**src/rtl/cp0_exception_unit.sv**
```systemverilog
// CP0 for the pipelined MIPS core: SR, Cause, EPC, PRId, interrupt synchronisation/masking,
// trap/eret sequencing and mtc0/mfc0 access, placed beside the M stage.
module cp0_exception_unit #(
  parameter int unsigned IRQ_WIDTH    = 6,
  parameter int unsigned IRQ_BASE     = 10,
  parameter int unsigned SYNC_STAGES  = 2,
  parameter logic [31:0] HANDLER_ADDR = 32'h0000_4180,
  parameter logic [31:0] PRID_VALUE   = 32'h0000_0000
) (
  input  logic                 clk,
  input  logic                 reset,
  input  logic [IRQ_WIDTH-1:0] hw_int,
  input  logic                 exc_valid,
  input  logic [4:0]           exc_code,
  input  logic [31:0]          exc_epc,
  input  logic                 exc_bd,
  input  logic                 eret,
  input  logic                 mtc0_we,
  input  logic [4:0]           cp0_addr,
  input  logic [31:0]          cp0_wdata,
  output logic [31:0]          cp0_rdata,
  output logic                 take_trap,
  output logic [31:0]          handler_pc,
  output logic [31:0]          epc_out
);

  // Software may only touch the implemented IM bits plus EXL and IE.
  localparam logic [31:0] SrWmask = (((32'd1 << IRQ_WIDTH) - 32'd1) << IRQ_BASE) | 32'd3;

  logic [31:0]          sr_q, sr_d;
  logic [31:0]          cause_q, cause_d;
  logic [31:0]          epc_q, epc_d;
  logic [IRQ_WIDTH-1:0] ip_sync;
  logic                 int_pending;
  logic [4:0]           trap_code;
  logic                 unused_epc_lsb;

  assign unused_epc_lsb = ^exc_epc[1:0];

  generate
    if (SYNC_STAGES == 0) begin : g_direct
      assign ip_sync = hw_int;
    end else begin : g_sync
      logic [IRQ_WIDTH-1:0] sync_q [SYNC_STAGES];
      always_ff @(posedge clk) begin
        if (reset) begin
          for (int unsigned i = 0; i < SYNC_STAGES; i++) sync_q[i] <= '0;
        end else begin
          sync_q[0] <= hw_int;
          for (int unsigned i = 1; i < SYNC_STAGES; i++) sync_q[i] <= sync_q[i-1];
        end
      end
      assign ip_sync = sync_q[SYNC_STAGES-1];
    end
  endgenerate

  // Pending is judged on the synced lines, not the registered Cause.IP copy.
  assign int_pending = (|(ip_sync & sr_q[IRQ_BASE +: IRQ_WIDTH])) & sr_q[0] & ~sr_q[1];
  assign take_trap   = int_pending | exc_valid;
  assign trap_code   = int_pending ? 5'd0 : exc_code;
  assign handler_pc  = HANDLER_ADDR;
  assign epc_out     = epc_q;

  always_comb begin
    sr_d    = sr_q;
    cause_d = cause_q;
    epc_d   = epc_q;
    cause_d[IRQ_BASE +: IRQ_WIDTH] = ip_sync;
    if (take_trap) begin
      sr_d[1]      = 1'b1;
      cause_d[6:2] = trap_code;
      // A nested trap keeps the original return point and its BD flag.
      if (!sr_q[1]) begin
        cause_d[31] = exc_bd;
        epc_d       = {exc_epc[31:2], 2'b00};
      end
    end else if (eret) begin
      sr_d[1] = 1'b0;
    end else if (mtc0_we) begin
      case (cp0_addr)
        5'd12:   sr_d  = cp0_wdata & SrWmask;
        5'd14:   epc_d = {cp0_wdata[31:2], 2'b00};
        default: ;
      endcase
    end
  end

  always_ff @(posedge clk) begin
    if (reset) begin
      sr_q    <= '0;
      cause_q <= '0;
      epc_q   <= '0;
    end else begin
      sr_q    <= sr_d;
      cause_q <= cause_d;
      epc_q   <= epc_d;
    end
  end

  always_comb begin
    cp0_rdata = '0;
    case (cp0_addr)
      5'd12:   cp0_rdata = sr_q;
      5'd13:   cp0_rdata = cause_q;
      5'd14:   cp0_rdata = epc_q;
      5'd15:   cp0_rdata = PRID_VALUE;
      default: cp0_rdata = '0;
    endcase
  end

endmodule
```
**config.mk**
```make
export PLATFORM = ihp-sg13g2
export DESIGN_NAME = cp0_exception_unit
export DESIGN_NICKNAME = d
export VERILOG_FILES = /design/src/rtl/cp0_exception_unit.sv
export SDC_FILE = /design/constraint.sdc
export NUM_CORES = 1
export LEC_CHECK = 0
export BUFFER_PORTS_ARGS = -buffer_cell sg13g2_buf_2
export CORE_MARGIN = 25
export CORE_UTILIZATION = 30
export DETAILED_ROUTE_END_ITERATION = 8
export HOLD_SLACK_MARGIN = 0.03
export PLACE_DENSITY = 0.53
export SLEW_MARGIN = 20
export SYNTH_ARGS = -nofsm -noshare
export SYNTH_HDL_FRONTEND = slang
export SYNTH_SLANG_ARGS = --single-unit
```
**constraint.sdc**
```tcl
create_clock -name clk -period 1.6 [get_ports clk]
set_input_delay 0.32 -clock clk [delete_from_list [all_inputs] [get_ports clk]]
set_output_delay 0.32 -clock clk [all_outputs]
set_load 0.02 [all_outputs]
```
**ihp-sg13g2_excerpts/config.mk**
```make
# Some lines of ihp-sg13g2/config.mk
# The design's config.mk overrides what is set with ?=.
export DONT_USE_CELLS += \
sg13g2_lgcp_1 \
sg13g2_sighold \
sg13g2_slgcp_1 \
sg13g2_dfrbp_2
export IO_PLACER_V ?= Metal2
export IO_PLACER_H ?= Metal3
export CORE_MARGIN ?= 17.5
export PLACE_DENSITY ?= 0.65
export MIN_ROUTING_LAYER    ?= Metal2
export MAX_ROUTING_LAYER    ?= Metal5
```
**ihp-sg13g2_excerpts/tech.lef**
```lef
# Some lines of ihp-sg13g2/lef/sg13g2_tech.lef
LAYER Metal2
  TYPE ROUTING ;
  DIRECTION VERTICAL ;
  PITCH 0.48 ;
  WIDTH 0.20 ;
END Metal2
LAYER Metal3
  TYPE ROUTING ;
  DIRECTION HORIZONTAL ;
  PITCH 0.42 ;
  WIDTH 0.20 ;
END Metal3
LAYER Metal4
  TYPE ROUTING ;
  DIRECTION VERTICAL ;
  PITCH 0.48 ;
  WIDTH 0.20 ;
END Metal4
LAYER Metal5
  TYPE ROUTING ;
  DIRECTION HORIZONTAL ;
  PITCH 0.42 ;
  WIDTH 0.20 ;
END Metal5
# Some lines of ihp-sg13g2/lef/sg13g2_stdcell.lef
SITE CoreSite
  CLASS CORE ;
  SIZE 0.48 BY 3.78 ;
END CoreSite
```
**ihp-sg13g2_excerpts/setRC.tcl**
```tcl
# Some lines of ihp-sg13g2/setRC.tcl
# Resistance in kohm and capacitance in pF, per um of wire. Final timing uses extracted values instead.
set_layer_rc -layer Metal2 -resistance 2.53519E-03 -capacitance 1.69121E-04
set_layer_rc -layer Metal3 -resistance 1.54329E-03 -capacitance 1.82832E-04
set_layer_rc -layer Metal4 -resistance 6.31424E-04 -capacitance 1.66454E-04
set_layer_rc -layer Metal5 -resistance 6.84051E-04 -capacitance 8.57431E-05
set_wire_rc -signal -resistance 2.07259E-03 -capacitance 1.73072E-04
set_wire_rc -clock -resistance 2.48603E-03 -capacitance 1.44812E-04
```
**ihp-sg13g2_excerpts/cells.lib**
```liberty
/* Parts of the Liberty data used for synthesis and timing (excerpt, values as in the source).
   Cells: for some kinds of gate, the type with the most total area after synthesis of the first
   run. It also covers part of the worst setup path after layout of the first run. Some of that
   path's arcs have their delay table, in full. Further tables are examples, with their first few
   index points only. Other cells, attributes and tables are omitted. */
/* ihp-sg13g2/lib/sg13g2_stdcell_typ_1p20V_25C.lib */
library (sg13g2_stdcell_typ_1p20V_25C) {
  delay_model : table_lookup;
  capacitive_load_unit (1,pf);
  leakage_power_unit : "1pW";
  time_unit : "1ns";
  voltage_unit : "1V";
  nom_temperature : 25;
  nom_voltage : 1.2;
  operating_conditions (sg13g2_stdcell_typ_1p20V_25C) {
    process : 1;
    temperature : 25;
    voltage : 1.2;
  }
  power_lut_template (POWER_7x7ds1) {
    variable_1 : input_transition_time;
    variable_2 : total_output_net_capacitance;
  }
  lu_table_template (TIMING_DELAY_7x7ds1) {
    variable_1 : input_net_transition;
    variable_2 : total_output_net_capacitance;
  }
  power_lut_template (passive_POWER_7x1ds1) {
    variable_1 : input_transition_time;
  }
  cell (sg13g2_a22oi_1) {
    area : 10.8486;
    cell_leakage_power : 138.865;
    pin (Y) {
      direction : "output";
      function : "!((A1*A2)+(B1*B2))";
      internal_power () {
        related_pin : "B2";
        rise_power (POWER_7x7ds1) {
          index_1 ("0.0186, 0.0966");
          index_2 ("0.001, 0.0234");
          values ( \
            "0.00281697, 0.00308297", \
            "0.0025287, 0.00283682" \
          );
        }
      }
    }
    pin (A1) {
      direction : "input";
      capacitance : 0.00310361;
    }
    pin (A2) {
      direction : "input";
      capacitance : 0.00309569;
    }
    pin (B1) {
      direction : "input";
      capacitance : 0.00303787;
    }
    pin (B2) {
      direction : "input";
      capacitance : 0.00301539;
    }
  }
  cell (sg13g2_and2_2) {
    area : 10.8864;
    pin (X) {
      direction : "output";
      function : "(A*B)";
      timing () {
        related_pin : "A";
        timing_sense : positive_unate;
        timing_type : combinational;
        cell_rise (TIMING_DELAY_7x7ds1) {
          index_1 ("0.0186, 0.0966, 0.174, 0.3294, 0.6408, 1.263, 2.5074");
          index_2 ("0.001, 0.0468, 0.078, 0.1296, 0.216, 0.36, 0.6");
          values ( \
            "0.0820807, 0.159907, 0.203916, 0.275894, 0.395791, 0.595289, 0.927413", \
            "0.118442, 0.19711, 0.241118, 0.313148, 0.432952, 0.632504, 0.964502", \
            "0.144467, 0.225039, 0.269157, 0.341088, 0.460988, 0.660486, 0.993144", \
            "0.182449, 0.26686, 0.310517, 0.38244, 0.502466, 0.701372, 1.03367", \
            "0.23521, 0.328383, 0.37218, 0.443671, 0.562209, 0.760825, 1.09278", \
            "0.306442, 0.415833, 0.461847, 0.532135, 0.650169, 0.848118, 1.17892", \
            "0.401213, 0.535841, 0.585831, 0.658504, 0.77806, 0.974555, 1.30447" \
          );
        }
      }
    }
    pin (A) {
      direction : "input";
      capacitance : 0.00253864;
    }
    pin (B) {
      direction : "input";
      capacitance : 0.00255322;
    }
  }
  cell (sg13g2_buf_1) {
    area : 7.2576;
    cell_leakage_power : 110.317;
    pin (X) {
      direction : "output";
      function : "A";
    }
    pin (A) {
      direction : "input";
      capacitance : 0.00226339;
    }
  }
  cell (sg13g2_dfrbpq_1) {
    area : 48.9888;
    cell_leakage_power : 510.516;
    pin (Q) {
      direction : "output";
      function : "IQ";
    }
    pin (CLK) {
      direction : "input";
      capacitance : 0.00276968;
      internal_power () {
        rise_power (passive_POWER_7x1ds1) {
          index_1 ("0.0186, 0.0966");
          values ( \
            "0.0110468, 0.0106605" \
          );
        }
      }
    }
    pin (D) {
      direction : "input";
      capacitance : 0.00141962;
    }
    pin (RESET_B) {
      direction : "input";
      capacitance : 0.00508666;
    }
    ff (IQ,IQN) {
      clear : "RESET_B'";
      clocked_on : "CLK";
      next_state : "D";
    }
  }
  cell (sg13g2_inv_1) {
    area : 5.4432;
    cell_leakage_power : 63.0032;
    pin (Y) {
      direction : "output";
      function : "!(A)";
    }
    pin (A) {
      direction : "input";
      capacitance : 0.00286745;
    }
  }
  cell (sg13g2_nor2_2) {
    area : 10.8864;
    pin (Y) {
      direction : "output";
      function : "!(A+B)";
      timing () {
        related_pin : "B";
        timing_sense : negative_unate;
        timing_type : combinational;
        cell_rise (TIMING_DELAY_7x7ds1) {
          index_1 ("0.0186, 0.0966, 0.174, 0.3294, 0.6408, 1.263, 2.5074");
          index_2 ("0.001, 0.0234, 0.039, 0.0648, 0.108, 0.18, 0.3");
          values ( \
            "0.0310609, 0.0993172, 0.144975, 0.219761, 0.344584, 0.552478, 0.899323", \
            "0.0515849, 0.133242, 0.179925, 0.255235, 0.380412, 0.588677, 0.935714", \
            "0.062146, 0.161613, 0.212425, 0.289809, 0.415365, 0.623506, 0.970105", \
            "0.0767924, 0.204997, 0.266687, 0.354271, 0.486423, 0.696637, 1.04305", \
            "0.0960221, 0.26652, 0.346924, 0.456857, 0.612191, 0.839146, 1.19266", \
            "0.121341, 0.34647, 0.454533, 0.599503, 0.797765, 1.07213, 1.46405", \
            "0.153764, 0.45101, 0.594452, 0.790402, 1.05603, 1.41106, 1.90204" \
          );
        }
      }
    }
    pin (A) {
      direction : "input";
      capacitance : 0.00580332;
    }
    pin (B) {
      direction : "input";
      capacitance : 0.00560432;
    }
  }
  cell (sg13g2_or3_1) {
    area : 12.7008;
    cell_leakage_power : 121.923;
    pin (X) {
      direction : "output";
      function : "(A+B+C)";
    }
    pin (A) {
      direction : "input";
      capacitance : 0.00259423;
    }
    pin (B) {
      direction : "input";
      capacitance : 0.00252763;
    }
    pin (C) {
      direction : "input";
      capacitance : 0.00240308;
    }
  }
}
```
-- The excerpt's cells in the synthesized netlist of the first run
- cells by type (cell type ; count ; area (um^2)):
    dfrbpq_1 ; 62 ; 3037.3
    a22oi_1 ; 45 ; 488.2
    inv_1 ; 76 ; 413.7
    buf_1 ; 56 ; 406.4
    or3_1 ; 30 ; 381.0
    types not in the excerpt (19) ; 202 ; 1863.4
    total ; 471 ; 6590.0

-- Cell delays on the worst setup path of the routed design of the first run
With extracted wires. A load is pins plus wire; the timer also models wire resistance, so a delay can differ from the table's value at that load.
- path type: input to output
- arrival at the input port: 0.3200 ns
- arc by arc (cell type ; pins ; edges ; input wire delay (ns) ; slew at the input (ns) ; load (pF) ; arc delay (ns)):
    buf_2 ; A -> X ; fall -> fall ; 0.0001 ; 0.0002 ; 0.0034 ; 0.0557
    nand3b_1 ; A_N -> Y ; fall -> fall ; 0.0000 ; 0.0185 ; 0.0155 ; 0.1650
    buf_2 ; A -> X ; fall -> fall ; 0.0002 ; 0.1485 ; 0.0251 ; 0.1468
    nor2_2 ; B -> Y ; fall -> rise ; 0.0003 ; 0.0532 ; 0.0111 ; 0.0736
    and2_2 ; A -> X ; rise -> rise ; 0.0002 ; 0.0662 ; 0.0410 ; 0.1717
    a22oi_1 ; B1 -> Y ; rise -> fall ; 0.0015 ; 0.0990 ; 0.0074 ; 0.0955
    inv_1 ; A -> Y ; fall -> rise ; 0.0001 ; 0.0723 ; 0.0042 ; 0.0453
    buf_2 ; A -> X ; rise -> rise ; 0.0000 ; 0.0350 ; 0.0243 ; 0.0995
- arrival: 1.1760 ns
- data required time: 1.2800 ns
- setup slack: 0.1040 ns

==> metrics.csv, run 1 <==
metric;value;unit
die_height;198;um
drive_above_1_share;0.255;
ys_seq_area_frac;0.461;
nNetsFinal;800;
yosysWarnings;1;
r2r-end;epc_out[19];
htreeDepth;4;
leakagePower;782;nW
vias;3442;
taps;0;
grt_max_degree;17;
grt_pass1_wl;27400;um
fin_setup_tns;0;ns
cp_max_fo;6;
seqPwrFrac;0.472;
timing.final.crit_share;0.935;
gr-total-overflow;0;
final_common_cell;buf_2;
clk_latency;0.29;ns
cts_hold_buffers;0;
reg2regPathDepth;7;
synth_area_leader_cell;dfrbpq_1;
fanout_violations;1;
vdd_drop_max;0.0153;V
cap_violations;0;
synth_cell_type_count;24;
switchingPower;0.000860;W
report.final.slew_viol_count;0;
worstSetupEndpointType;primary output;
postPlaceCellArea;8520;um2
cts_setup_buffers;0;
min_from;hw_int[3];
worstPathArrival;1.18;ns
synth_area_leaders;dfrbpq_1 (46%), a22oi_1 (7.4%), inv_1 (6.3%);
via_per_inst;4.82;
reg2reg_from;sr_q[14];
period_minus_slack;1.50;ns
synth_top_flop_cell;dfrbpq_1;
synthToLayoutAreaGrowth;41.0;%
wl;18800;um
wl_metal3;8800;um
p_comb_frac;0.088;
routed-wl-metal4;189;um
hold_viol;0;
cts_sinks;62;
pwr-share-clk;0.440;
required;1.28;ns
ys_ff_latch;62;
r2r_setup_slack;0.21;ns
grt_antenna_before_repair;0;
power_density;508;nW/um2
track_usage;0.0646;
violations;fanout limit;
syn-instance-count;471;
slew_headroom;0.902;
skew;0.00772;ns
hpwl;15900;um
hold_class;primary input to flop;
clockBufferDepth;2;
detail-route-antenna-nets;0;
startpoint_type;primary input;
drc;0;
fp.dieW;198;um
hold_path_end;g_sync.sync_q[0][3];
wire_per_inst;26.3;um
final_area;9300;um2
setup_viol;0;
synth_top_area_frac;0.461;
status;complete, but fails checks;
syn-mean-instance-area;14.0;um2
die_area;39300;um2
start_util;0.311;
clk_pin_slew;0.03;ns
rows;38;
place_congestion;0.587;
min_path_cells;2;
final_cell_mix;buf_2 (155), inv_1 (78), tiehi (65), dfrbpq_1 (62), a22oi_1 (45);
io_buffers;146;
pin_count;183;
first_pass_iters;4;
tightest_slew;0.246;ns
netlist_area;6590;um2
antenna_cells;0;
fillers;1381;
numCtsBuffers;17;
power.total;0.00472;W
drtIter0Drc;212;
metal2_length;9780;um
core_area;21200;um2
p_int;0.00386;W
grt_pass1_vias;3730;
p_sw_frac;0.182;
rsz0062_at_grt;no;
crit_type;primary input to primary output;
fmax;0.668;GHz
tritoncts;done;
post_cts_resized;0;
root_buffer;buf_8;
[power by group through the flow]
stage	clock network [W]	registers, W	logic [W]
after CTS	0.00212	0.00223	0.000412
after global placement	0	0.00225	0.000406
after detailed placement	0	0.00225	0.000410
after floorplan	0	0.00227	0.000226
after global routing	0.00220	0.00224	0.000466
final	0.00208	0.00223	0.000415
[metal layers]
metal / GRT usage / vias up / share of wire
Metal1: - / 1916 / -
Metal5: 0 / - / 0
Metal4: 0 / 0 / 0.010
Metal3: 0.107 / 27 / 0.47
Metal2: 0.156 / 1499 / 0.52
[Yosys cell counts, types with 2 or more instances]
cell type	n
a21oi_1	38
a22oi_1	45
and2_1	26
buf_1	56
buf_2	13
dfrbpq_1	62
inv_1	76
mux2_1	14
nand2_1	36
nand2b_1	2
nor2_1	32
nor2b_1	21
nor3_1	3
nor4_1	2
or2_1	7
or3_1	30
[kinds of logic (layout without fill, tap and decap cells)]
logic type,Yosys count,count (layout),synth area share
other,2,96,0.00220
AOI/OAI and AO/OA,85,85,0.130
buffers and inverters,145,294,0.142
DFF,62,62,0.461
muxes,14,14,0.0385
and+or+nand+nor,163,163,0.226
[how the worst max path moves through the flow]
stage	startpoint	endpoint	slack (ns)	cells past startpoint
after floorplan	cp0_addr[4]	cp0_rdata[2]	0.19	7
after global placement	cp0_addr[4]	epc_out[2]	0.04	8
after detailed placement	cp0_addr[4]	cp0_rdata[5]	0.02	8
after CTS	cp0_addr[4]	cp0_rdata[5]	0.02	8
after global routing	sr_q[12]	take_trap	0.003	5
final	cp0_addr[4]	cp0_rdata[5]	0.10	8
[worst max-delay path, stage by stage]
cell and delay (ns):
buf_2 0.06, nand3b_1 0.17, buf_2 0.15, nor2_2 0.07, and2_2 0.17, a22oi_1 0.10, inv_1 0.05, buf_2 0.10
[state kept, by name, summed over array words and instances, names as in the netlist]
name and count:
epc_out 30, g_sync.sync_q 12, cause_q 12, sr_q 8
[metrics by stage]
step	setup slack [ns]	hold WS, ns	util	std cells
finish	0.104	0.177	0.439	714
global placement	0.0384	0.248	0.403	695
CTS	0.0199	0.159	0.439	714
global route	0.00266	0.146	0.439	714
detailed placement	0.0213	0.249	0.403	695
floorplan	0.188	0.246	-	565
[area by class of cell]
| type | count | area, um2 | area share |
|---|---|---|---|
| clock buffer | 17 | 749 | 0.0806 |
| tie | 96 | 697 | 0.0749 |
| clock inverter | 2 | 10.9 | 0.00117 |
| timing repair buffer | 199 | 1770 | 0.191 |
| multi-input combinational | 262 | 2620 | 0.281 |
| sequential | 62 | 3040 | 0.327 |
| inverter | 76 | 414 | 0.0445 |
No activity file was read; power rests on OpenSTA's default activity.
==> inputs of run 2 (changes only) <==
--- a/config.mk
+++ b/config.mk
@@ -10,7 +10,6 @@
 export CORE_UTILIZATION = 30
 export DETAILED_ROUTE_END_ITERATION = 8
 export HOLD_SLACK_MARGIN = 0.03
-export PLACE_DENSITY = 0.53
 export SLEW_MARGIN = 20
 export SYNTH_ARGS = -nofsm -noshare
 export SYNTH_HDL_FRONTEND = slang
==> metrics.csv, run 2 (synthesized netlist as in run 1, its figures left out) <==
metric;value;unit;change
fin_setup_tns;0;ns;unchanged
nNetsFinal;801;;+0.13%
min_from;hw_int[1];;
post-place-cells;695;;unchanged
skew;0.00446;ns;-0.00325 ns
period_minus_slack;1.48;ns;-0.0121 ns
tightest_slew;0.272;ns;+0.0264 ns
final_common_cell;buf_2;;
clockBufferDepth;2;;unchanged
htreeDepth;4;;unchanged
cap_violations;0;;unchanged
leakagePower;779;nW;-0.43%
fanout_violations;1;;unchanged
clk_latency;0.29;ns;about the same
hold_path_end;g_sync.sync_q[0][1];;
fillers;1370;;-0.80%
path_buf_inv;2;;-2
reg2regPathDepth;7;;unchanged
root_buffer;buf_8;;
power_density;502;nW/um2;-1.2%
violations;fanout limit;;
grt.metal4_usage;0;;unchanged
slew_headroom;0.891;;-0.0105
place_congestion;0.590;;+0.41%
critical-path-top-delay-family;simple AND/OR/NAND/NOR gates;;
cpMaxStageDelayCell;and4_1;;
status;complete, but fails checks;;
startpoint_type;flop;;
fmax;0.674;GHz;+0.82%
track_usage;0.0642;;-0.000422
pin_count;183;;unchanged
timing.final.crit_share;0.927;;-0.00759
die_area;39300;um2;unchanged
cts_hold_buffers;0;;unchanged
rsz0062_at_grt;no;;
grt-busiest-layer;Metal2;;
largest_reg_flops;30;;unchanged
first_pass_iters;4;;unchanged
clk_pin_slew;0.03;ns;about the same
hold_class;primary input to flop;;
io_buffers;146;;unchanged
vias;3473;;+0.90%
drc;0;;unchanged
vdd_drop_max;0.00753;V;-51%
synthToLayoutAreaGrowth;42.8;%;
wire_per_inst;26.2;um;-0.49%
via_per_inst;4.86;;+0.76%
fin_ws;0.116;ns;+0.0121 ns
detail-route-antenna-nets;0;;unchanged
die_height;198;um;unchanged
grt_antenna_before_repair;0;;unchanged
grt_util_metal3;0.105;;-0.00255
min_path_cells;2;;unchanged
drive_above_1_share;0.269;;+0.0136
hold_viol;0;;unchanged
final_area;9410;um2;+1.2%
grt_pass1_vias;3688;;-1.1%
rows;38;;unchanged
tritoncts;done;;
worstSetupEndpointType;primary output;;
critPathMaxStageDelay;0.22;ns;+0.05 ns
r2r_setup_slack;0.29;ns;+0.08 ns
dpl_worst_slack;0.00394;ns;-0.0173 ns
final_cells;715;;+0.14%
fp.dieW;198;um;unchanged
cp.depth;5;;-3
postPlaceCellArea;8620;um2;+1.1%
report.final.slew_viol_count;0;;unchanged
worstPathArrival;1.16;ns;-0.02 ns
setup_viol;0;;unchanged
numCtsBuffers;17;;unchanged
final_cell_mix;buf_2 (159), inv_1 (78), tiehi (65), dfrbpq_1 (62), a22oi_1 (45);;
wl;18700;um;-0.35%
core_area;21200;um2;unchanged
r2r-end;epc_out[2];;
required;1.28;ns;about the same
cp_max_fo;8;;+2
worstPathCellList;a22oi_1 > and4_1 > or2_2 > inv_1 > buf_2;;
taps;0;;unchanged
cts_sinks;62;;unchanged
drtIter0Drc;188;;-11%
metal2_usage;0.157;;+0.00136
hpwl;15700;um;-1.5%
start_util;0.311;;unchanged
grt_max_degree;17;;unchanged
reg2reg_from;sr_q[14];;
gr-total-overflow;0;;unchanged
antenna_cells;0;;unchanged
grt_pass1_wl;27400;um;about the same
crit_type;flop to primary output;;
==> run 2: cell types whose count changed in the layout (fill, tap and decap cells not counted), sizes merged <==
| cell | before | now |
|---|---|---|
| buf | 216 | 217 |
==> run 2: repair_timing <==
action	4_1_cts	5_1_grt
setup endpoints to repair	1	24
gates resized for setup	0	4
pin swaps	0	0
setup buffers	1	0
==> run 2: final cells by class <==
type / count / area, um2 / share of cell area
flip-flops and latches: 62 / 3040 / 0.323
repair buffers: 200 / 1890 / 0.201
multi-input cells: 262 / 2610 / 0.278
clock buffers: 17 / 749 / 0.0796
tie cells: 96 / 697 / 0.0740
inverters: 76 / 414 / 0.0439
clock inverters: 2 / 10.9 / 0.00116
==> run 2: how the worst max path moves through the flow <==
stage,from,endpoint,slack [ns]
after CTS,cp0_addr[4],cp0_rdata[3],0.02
final,sr_q[14],take_trap,0.12
after floorplan,cp0_addr[4],cp0_rdata[2],0.19
after detailed placement,cp0_addr[4],cp0_rdata[3],0.004
after global placement,cp0_addr[4],cp0_rdata[3],0.03
after global routing,sr_q[14],take_trap,0.003
==> run 2: worst register-to-register path, delay by kind of cell, from the launching register on <==
kind / cells / stage delay, ns
buffers and inverters: 2 / 0.23
flip-flops: 1 / 0.20
AND/OR/NAND/NOR: 3 / 0.51
AO/OA/AOI/OAI: 2 / 0.23
==> run 2: power by group <==
part,switching [W],total (W),internal [W]
clock,0.000573,0.00207,0.00150
combinational,0.000246,0.000428,0.000182
sequential,0.0000328,0.00223,0.00220
total,0.000852,0.00473,0.00387
==> run 2: through the flow <==
stage / power, W / hold WS (ns) / util
after floorplan: 0.00249 / 0.246 / -
after global placement: 0.00266 / 0.248 / 0.407
after detailed placement: 0.00267 / 0.248 / 0.407
after CTS: 0.00476 / 0.165 / 0.444
after global routing: 0.00488 / 0.164 / 0.445
final: 0.00473 / 0.181 / 0.445
==> run 2: metal layers <==
metal,vias up,wire [um]
Metal1,1925,-
Metal2,1505,9880
Metal3,43,8600
Metal4,0,223
Metal5,-,0
==> inputs of run 3 (changes only) <==
--- a/config.mk
+++ b/config.mk
@@ -8,7 +8,9 @@
 export BUFFER_PORTS_ARGS = -buffer_cell sg13g2_buf_2
 export CORE_MARGIN = 25
 export CORE_UTILIZATION = 30
+export CTS_BUF_LIST = sg13g2_buf_4 sg13g2_buf_8
 export DETAILED_ROUTE_END_ITERATION = 8
+export GPL_TIMING_DRIVEN = 0
 export HOLD_SLACK_MARGIN = 0.03
 export SLEW_MARGIN = 20
 export SYNTH_ARGS = -nofsm -noshare
==> metrics.csv, run 3 (synthesized netlist as in run 1, its figures left out) <==
metric;value;unit;change
hold_viol;0;;unchanged
pwr-share-clk;0.316;;-0.122
timing.final.crit_share;0.972;;+0.0445
vdd_drop_max;0.00421;V;-44%
numCtsBuffers;17;;unchanged
htreeDepth;4;;unchanged
status;complete, but fails checks;;
clk_latency;0.23;ns;-0.06 ns
die_area;39300;um2;unchanged
drc;0;;unchanged
startpoint_type;flop;;
power_density;411;nW/um2;-18%
violations;fanout limit;;
worstSetupEndpointType;primary output;;
fanout_violations;1;;unchanged
period_minus_slack;1.55;ns;+0.0711 ns
skew;0.0131;ns;+0.00860 ns
grt_pass1_vias;3903;;+5.8%
final_area;9570;um2;+1.7%
critical-path-top-delay-family;buffers and inverters;;
grt_max_degree;17;;unchanged
clockBufferDepth;2;;unchanged
drive_above_1_share;0.248;;-0.0201
first_pass_iters;4;;unchanged
nNetsFinal;867;;+8.2%
cp_max_fo;8;;unchanged
leakagePower;765;nW;-1.8%
cp.depth;8;;+3
io_buffers;144;;-1.4%
cap_violations;0;;unchanged
die_height;198;um;unchanged
slew_headroom;0.886;;-0.00514
crit_type;flop to primary output;;
rows;38;;unchanged
tightest_slew;0.285;ns;+0.0129 ns
fp.dieW;198;um;unchanged
final_common_cell;buf_2;;
grt_antenna_before_repair;0;;unchanged
report.final.slew_viol_count;0;;unchanged
seqPwrFrac;0.566;;+0.094
p_comb_frac;0.118;;+0.027
antenna_cells;0;;unchanged
r2r_setup_slack;0.09;ns;-0.20 ns
min_path_cells;2;;unchanged
detail-route-antenna-nets;0;;unchanged
vias;3633;;+4.6%
hold_class;primary input to flop;;
p_sw_frac;0.194;;+0.0134
clk_pin_slew;0.03;ns;about the same
gr-total-overflow;0;;unchanged
track_usage;0.0698;;+0.00559
postPlaceCellArea;8800;um2;+2.1%
p_int;0.00317;W;-18%
grt_pass1_wl;29300;um;+7.0%
power.total;0.00394;W;-17%
pin_count;183;;unchanged
switchingPower;0.000762;W;-11%
synthToLayoutAreaGrowth;45.3;%;
reg2regPathDepth;9;;+2
path_buf_inv;5;;+3
cpMaxStageDelayCell;and4_1;;
cts_sinks;62;;unchanged
hpwl;17100;um;+8.8%
largest_reg_flops;30;;unchanged
start_util;0.311;;unchanged
critPathMaxStageDelay;0.21;ns;about the same
taps;0;;unchanged
fillers;1354;;-1.2%
tritoncts;done;;
required;1.28;ns;about the same
worstPathCellList;a22oi_1 > and4_1 > or2_1 > buf_8 > buf_8 > buf_16 > inv_2 > buf_8;;
via_per_inst;4.65;;-4.2%
place_congestion;0.581;;-1.4%
drtIter0Drc;121;;-36%
critPathMostFrequentCell;buf_8;;
core_area;21200;um2;unchanged
worstPathArrival;1.23;ns;+0.07 ns
wire_per_inst;26.2;um;+0.25%
root_buffer;buf_8;;
wl;20500;um;+9.5%
fmax;0.643;GHz;-4.6%
final_cell_mix;buf_2 (158), buf_1 (97), inv_1 (77), tiehi (65), dfrbpq_1 (60);;
setup_viol;0;;unchanged
run 3: changes by cell type in the layout (fill, tap and decap cells not counted), sizes merged:
cell | previous run | this run
buf | 217 | 283
run 3: path summary, 6_finish.rpt:
kind,startpoint,to
min,hw_int[5],g_sync.sync_q[0][5]
max,sr_q[12],take_trap
max reg2reg,g_sync.sync_q[0][10],epc_out[3]
min reg2reg,g_sync.sync_q[0][1],g_sync.sync_q[0][7]
run 3: through the flow:
step	std cells	hold slack, ns	TNS (ns)	worst slack (ns)	util
after floorplan	565	0.246	0	0.188	-
after global placement	709	0.249	-1.73	-0.213	0.405
after detailed placement	739	0.249	-8.27	-0.326	0.416
after CTS	775	0.230	-0.300	-0.0630	0.447
after global routing	781	0.215	-0.0112	-0.00815	0.452
final	781	0.240	0	0.0450	0.452
run 3: worst reg2reg max path: stages, from the launching register on:
cell	delay, ns
dfrbpq_1	0.19
a22oi_1	0.13
and4_1	0.14
buf_1	0.07
buf_1	0.08
nor3_1	0.24
a21oi_2	0.09
buf_2	0.12
buf_1	0.17
a22oi_1	0.16
run 3: layer usage:
metal | wire, um | track usage | vias up
Metal1 | - | - | 2051
Metal2 | 10400 | 0.162 | 1530
Metal3 | 9800 | 0.121 | 52
Metal4 | 237 | 0 | 0
Metal5 | 0 | 0 | -
run 3: layout make-up:
cell class	instances	area, um2	area share
sequential	62	3040	0.318
multi-input combinational	262	2620	0.273
timing repair buffer	198	1830	0.191
tie	96	697	0.0728
buffer	68	559	0.0584
inverter	76	415	0.0434
clock buffer	17	401	0.0419
clock inverter	2	10.9	0.00114
run 3: repair_timing:
item                       in CTS  in global routing
setup buffers                  18                 13
resized for setup              25                 10
hold buffers                    0                  0
pin swaps                       5                  6
gates cloned                    0                  0
setup endpoints to repair      32                 32
run 3: power by group through the flow:
stage / Combinational, W / Clock (W) / Sequential (W)
3_5_place_dp: 0.000436 / 0 / 0.00225
5_1_grt: 0.000516 / 0.00134 / 0.00223
4_1_cts: 0.000451 / 0.00127 / 0.00223
3_3_place_gp: 0.000417 / 0 / 0.00224
6_report: 0.000465 / 0.00124 / 0.00223
2_1_floorplan: 0.000226 / 0 / 0.00227
